$ cat config.mk
export PLATFORM = ihp-sg13g2
export DESIGN_NAME = ex_wb_stage
export DESIGN_NICKNAME = d
export VERILOG_FILES = /design/src/rtl/ex_wb_stage_pkg.sv /design/src/rtl/ex_wb_stage_branch_resolve.sv /design/src/rtl/ex_wb_stage.sv
export SDC_FILE = /design/constraint.sdc
export NUM_CORES = 1
export LEC_CHECK = 0
export ABC_CLOCK_PERIOD_IN_PS = 2750
export BUFFER_PORTS_ARGS = -buffer_cell sg13g2_buf_2
export CAP_MARGIN = 15
export CORE_UTILIZATION = 35
export DETAILED_ROUTE_END_ITERATION = 8
export GPL_TIMING_DRIVEN = 0
export HOLD_SLACK_MARGIN = 0.1
export SETUP_SLACK_MARGIN = 0.5
export SYNTH_ARGS = -nofsm -noshare
export SYNTH_HDL_FRONTEND = slang
export SYNTH_SLANG_ARGS = --single-unit
$ cat constraint.sdc
create_clock -name clk -period 2.75 [get_ports clk]
set_clock_uncertainty 0.1 [all_clocks]
set_input_delay 0 -clock clk [delete_from_list [all_inputs] [get_ports clk]]
set_output_delay 0 -clock clk [all_outputs]
set_load 0.01 [all_outputs]
$ cat src/rtl/ex_wb_stage_pkg.sv
// Shared definitions for the EX/WB stage: branch-type encoding and default widths.
package ex_wb_stage_pkg;

  localparam int unsigned DATA_W = 32;
  localparam int unsigned RA_W   = 6;
  localparam int unsigned CNT_W  = 16;

  typedef enum logic [1:0] {
    BR_NONE = 2'b00,
    BR_Z    = 2'b01,
    BR_N    = 2'b10,
    BR_JUMP = 2'b11
  } br_type_e;

endpackage

$ cat src/rtl/ex_wb_stage_branch_resolve.sv
// Combinational branch decision from branch type and architectural Z/N flags.
module branch_resolve
  import ex_wb_stage_pkg::*;
(
  input  br_type_e br_type_i,
  input  logic     flag_z_i,
  input  logic     flag_n_i,
  output logic     taken_o
);

  always_comb begin
    // NOTE: every variable written in always_comb gets a default first so no path infers a latch.
    taken_o = 1'b0;
    case (br_type_i)
      BR_Z:    taken_o = flag_z_i;
      BR_N:    taken_o = flag_n_i;
      BR_JUMP: taken_o = 1'b1;
      default: taken_o = 1'b0;
    endcase
  end

endmodule

$ cat src/rtl/ex_wb_stage.sv
// EX/WB holding register with valid/ready handshake, Z/N flag register,
// branch redirect pulse and retired-instruction counter.
module ex_wb_stage #(
  parameter int unsigned DATA_W = 32,
  parameter int unsigned RA_W   = 6,
  parameter int unsigned CNT_W  = 16
) (
  input  logic              clk,
  input  logic              rst_n,
  input  logic              ex_valid,
  output logic              ex_ready,
  input  logic [DATA_W-1:0] alu_out,
  input  logic              alu_z,
  input  logic              alu_n,
  input  logic [RA_W-1:0]   ex_rd,
  input  logic              ex_reg_we,
  input  logic              ex_set_flags,
  input  logic [1:0]        ex_br_type,
  input  logic [DATA_W-1:0] ex_br_target,
  input  logic              flush,
  output logic              wb_valid,
  input  logic              wb_ready,
  output logic [DATA_W-1:0] wb_data,
  output logic [RA_W-1:0]   wb_rd,
  output logic              wb_reg_we,
  output logic              flag_z,
  output logic              flag_n,
  output logic              br_taken,
  output logic [DATA_W-1:0] br_target,
  output logic [CNT_W-1:0]  retired_cnt
);

  import ex_wb_stage_pkg::*;

  logic              wb_valid_q, wb_valid_d;
  logic [DATA_W-1:0] wb_data_q,  wb_data_d;
  logic [RA_W-1:0]   wb_rd_q,    wb_rd_d;
  logic              wb_we_q,    wb_we_d;
  logic              flag_z_q,   flag_z_d;
  logic              flag_n_q,   flag_n_d;
  logic              br_taken_q, br_taken_d;
  logic [DATA_W-1:0] br_target_q, br_target_d;
  logic [CNT_W-1:0]  cnt_q,      cnt_d;

  logic accept;
  logic consume;
  logic br_hit;

  assign ex_ready = !wb_valid_q || wb_ready;
  assign accept   = ex_valid && ex_ready && !flush;
  assign consume  = wb_valid_q && wb_ready && !flush;

  // Branches resolve against the flags as they stood before this instruction.
  branch_resolve u_branch_resolve (
    .br_type_i (br_type_e'(ex_br_type)),
    .flag_z_i  (flag_z_q),
    .flag_n_i  (flag_n_q),
    .taken_o   (br_hit)
  );

  always_comb begin
    wb_valid_d  = wb_valid_q;
    wb_data_d   = wb_data_q;
    wb_rd_d     = wb_rd_q;
    wb_we_d     = wb_we_q;
    flag_z_d    = flag_z_q;
    flag_n_d    = flag_n_q;
    br_target_d = br_target_q;
    br_taken_d  = accept && br_hit;
    cnt_d       = consume ? cnt_q + CNT_W'(1) : cnt_q;

    if (accept) begin
      wb_valid_d = 1'b1;
      wb_data_d  = alu_out;
      wb_rd_d    = ex_rd;
      wb_we_d    = ex_reg_we;
      if (ex_set_flags) begin
        flag_z_d = alu_z;
        flag_n_d = alu_n;
      end
      if (br_hit) begin
        br_target_d = ex_br_target;
      end
    end else if (consume || flush) begin
      // A flushed entry is dropped without counting as retired.
      wb_valid_d = 1'b0;
    end
  end

  // NOTE: sequential state uses non-blocking assignments so every register samples pre-edge values.
  always_ff @(posedge clk or negedge rst_n) begin
    if (!rst_n) begin
      wb_valid_q  <= 1'b0;
      wb_data_q   <= '0;
      wb_rd_q     <= '0;
      wb_we_q     <= 1'b0;
      flag_z_q    <= 1'b0;
      flag_n_q    <= 1'b0;
      br_taken_q  <= 1'b0;
      br_target_q <= '0;
      cnt_q       <= '0;
    end else begin
      wb_valid_q  <= wb_valid_d;
      wb_data_q   <= wb_data_d;
      wb_rd_q     <= wb_rd_d;
      wb_we_q     <= wb_we_d;
      flag_z_q    <= flag_z_d;
      flag_n_q    <= flag_n_d;
      br_taken_q  <= br_taken_d;
      br_target_q <= br_target_d;
      cnt_q       <= cnt_d;
    end
  end

  assign wb_valid    = wb_valid_q;
  assign wb_data     = wb_data_q;
  assign wb_rd       = wb_rd_q;
  assign wb_reg_we   = wb_valid_q && wb_we_q;
  assign flag_z      = flag_z_q;
  assign flag_n      = flag_n_q;
  assign br_taken    = br_taken_q;
  assign br_target   = br_target_q;
  assign retired_cnt = cnt_q;

endmodule
==> summary.md <==
| Metric | Value |
|---|---|
| Max-cap violation count | 0 |
| DRC | 0 |
| Final Setup Violations | 0 |
| Share of post-route cells with drive strength above 1 | 0.360 |
| CTS Buf Count | 17 |
| PD cells | 355 mW/mm2 |
| Max VDD drop | 0.00270 V |
| Worst r2r src | wb_valid |
| Hold Path Depth | 3 |
| Area leader, netlist | dfrbpq_1 |
| Vias/cell | 5.10 |
| Outcome | finished, violations left |
| Post-Syn Nets | 308 |
| Most common cell after layout, fill and taps aside | buf_2 |
| Hold path startpoint | alu_out[12] |
| R2R Path End | flag_n |
| Final critical-path required period | 1.77 ns |
| P_leak | 0.577 uW |
| P&R area growth vs syn | 61.4% |
| Initial antenna violation count | 0 |
| Final Hold Viols | 0 |
| RSZ-0062 raised after global routing | no |
| Die area | 0.0292 mm2 |
| Syn Inst Count | 227 |
| Max-fanout violation count | 1 |
| Max Slew Vio Count | 0 |
| Post-route cell area | 0.0104 mm2 |
| Post-synthesis sequential area ratio | 0.691 |
| Share of the synthesized area in the top cell type | 0.691 |
| Synth Register Bits | 91 |
| Critical path's slowest cell | dlygate4sd3_1 |
| CP Max Fanout | 8 |
| IO Count | 173 |
| Die height | 171 um |
| CTS Buffer Depth | 2 |
| Number of diodes | 0 |
| Avg WL per Cell | 29.5 um |
| CTS tree | done |
| Vias | 2828 |
| Setup CP Type | reg -> reg |
| Mapped cell area | 0.00645 mm2 |
| Worst-Margin Slew | 0.253 ns |
| F_max | 0.564 GHz |
| Starting Density | 0.360 |
| Most frequent cells in the layout | buf_2, dlygate4sd3_1, dfrbpq_1 |
| Row count | 35 |
| Iteration-0 DRC Markers | 121 |
| CP dominant cell by count | buf_2 |
| Startpoint types | flip-flop |
| Placed instance area | 0.00818 mm2 |
| Routed wire length | 16.4 mm |
| Critical Path AT | 1.89 ns |
| Netlist cell types | 21 |
| FF-to-FF setup slack | 0.98 ns |
| Relative slew margins | 0.899 |
| Hold Path End | wb_data[12] |
| Register-to-Register Path Depth | 8 |
| Gr usage total | 0.0739 |
| Number of global-route vias before repair | 3065 |
| Fin Setup TNS | 0 ns |
| Overflow after GRT | 0 |
| Clk slew on worst S/H paths | 0.04 ns |
| Largest net degree at the start of global routing | 17 |
| HP Class | in -> reg |
| Nets | 633 |
| Drt first pass iters | 4 |
| Global-route wire length before repair | 23.5 mm |
| Crit path cell chain | nand2b_1, and2_1, buf_2, buf_2, buf_1, nand2_1, mux2_1, dlygate4sd3_1 |
| Worst EP required | 2.87 ns |
| Worst skew pair latency | 0.33 ns |
| Avg Inst Size Synth | 28.4 um2 |
| Synth area leaders | dfrbpq_1, mux2_1, xnor2_1, buf_2, nand2_1 |
| Placer Congestion | 0.570 |
| Critical path's top delay family | buffers and inverters |
| # Taps | 0 |
| Port Buffers | 172 |
| Period utilisation layout | 0.645 |
| Sink Count | 91 |
| CP bufs+invs | 4 |
| Number of antenna-violating nets in the routed design | 0 |
| Cts repair resizes | 0 |
| YS warnings | 1 |
| Dpl hpwl | 11.1 mm |
| Die Wd | 171 um |
| Failing checks | max-fanout violations |
| Crit. End Element | flip-flop |
| Clk root buf | buf_4 |
| Crit path largest cell delay | 0.38 ns |
| H-Tree Depth | 4 |
| Core Box Area | 0.0179 mm2 |
==> repair_timing <==
item,CTS,global route
setup buffers,0,0
hold buffers,95,16
endpoints found under the hold margin,87,16
==> cell type report <==
| class | count | area (um2) |
|---|---|---|
| fill | 867 | 7500 |
| sequential | 91 | 4460 |
| timing repair buffer | 306 | 3540 |
| multi-input combinational | 122 | 1870 |
| clock buffer | 17 | 392 |
| buffer | 9 | 96.2 |
| clock inverter | 5 | 27.2 |
| inverter | 5 | 27.2 |
==> stage by stage <==
stage / std cells / hold WS [ns] / utilization / total power [uW] / worst slack, ns
6_report: 555 / 0.120 / 0.581 / 3700 / 0.977
5_1_grt: 555 / 0.102 / 0.581 / 3850 / 0.859
4_1_cts: 539 / 0.101 / 0.567 / 3700 / 1.03
3_5_place_dp: 422 / 0.0375 / 0.457 / 2790 / 1.33
3_3_place_gp: 399 / 0.0280 / 0.447 / 2780 / 1.28
2_1_floorplan: 227 / -0.0473 / - / 2460 / 1.60
==> synth_stat cells <==
master     n
a21oi_1    1
and2_1     3
and4_1     1
buf_2      8
buf_8      1
dfrbpq_1  91
inv_1      5
mux2_1    73
nand2_1    9
nand2_2    1
nand2b_1   1
nand3_1    5
nand3b_1   1
nand4_1    5
nor2_1     2
nor2b_1    1
nor3_1     1
nor4_2     1
o21ai_1    1
xnor2_1   15
xor2_1     1
==> state kept, by name (all words and copies together), names as in the netlist <==
| signal | cells |
|---|---|
| br_taken | 1 |
| br_target | 32 |
| flag_n | 1 |
| flag_z | 1 |
| retired_cnt | 16 |
| wb_data | 32 |
| wb_rd | 6 |
| wb_valid | 1 |
| wb_we_q | 1 |
==> worst register-to-register path, delay by kind of cell (launching register included) <==
kind / cells / stage delay (ns)
and+or+nand+nor: 3 / 0.34
buffers and inverters: 4 / 0.85
DFF: 1 / 0.20
muxes: 1 / 0.16
==> kinds of logic after synthesis <==
family,share of synthesized area
compound gates,0.00281
flops,0.691
buf+inv,0.0191
simple gates,0.0456
xor+xnor,0.0360
mux,0.205
==> per-layer routing <==
| layer | GRT usage | routed length (um) |
|---|---|---|
| Metal4 | 0.00172 | 116 |
| Metal5 | 0 | 0 |
| Metal3 | 0.114 | 6980 |
| Metal2 | 0.188 | 9260 |
==> worst max-delay path by stage <==
stage	from	to	slack (ns)	cells after the start
6_report	wb_valid	flag_n	0.98	8
5_1_grt	wb_valid	flag_n	0.86	8
4_1_cts	wb_valid	flag_z	1.03	8
3_5_place_dp	wb_valid	retired_cnt[9]	1.33	6
3_3_place_gp	rst_n	retired_cnt[9]	1.28	1
2_1_floorplan	wb_valid	retired_cnt[15]	1.60	5
==> report_power, final <==
| part | switching (uW) | internal (uW) |
|---|---|---|
| Clock | 329 | 444 |
| Sequential | 102 | 2130 |
| Combinational | 259 | 433 |
| Total | 691 | 3010 |
Power figures use the tool's default switching activity.
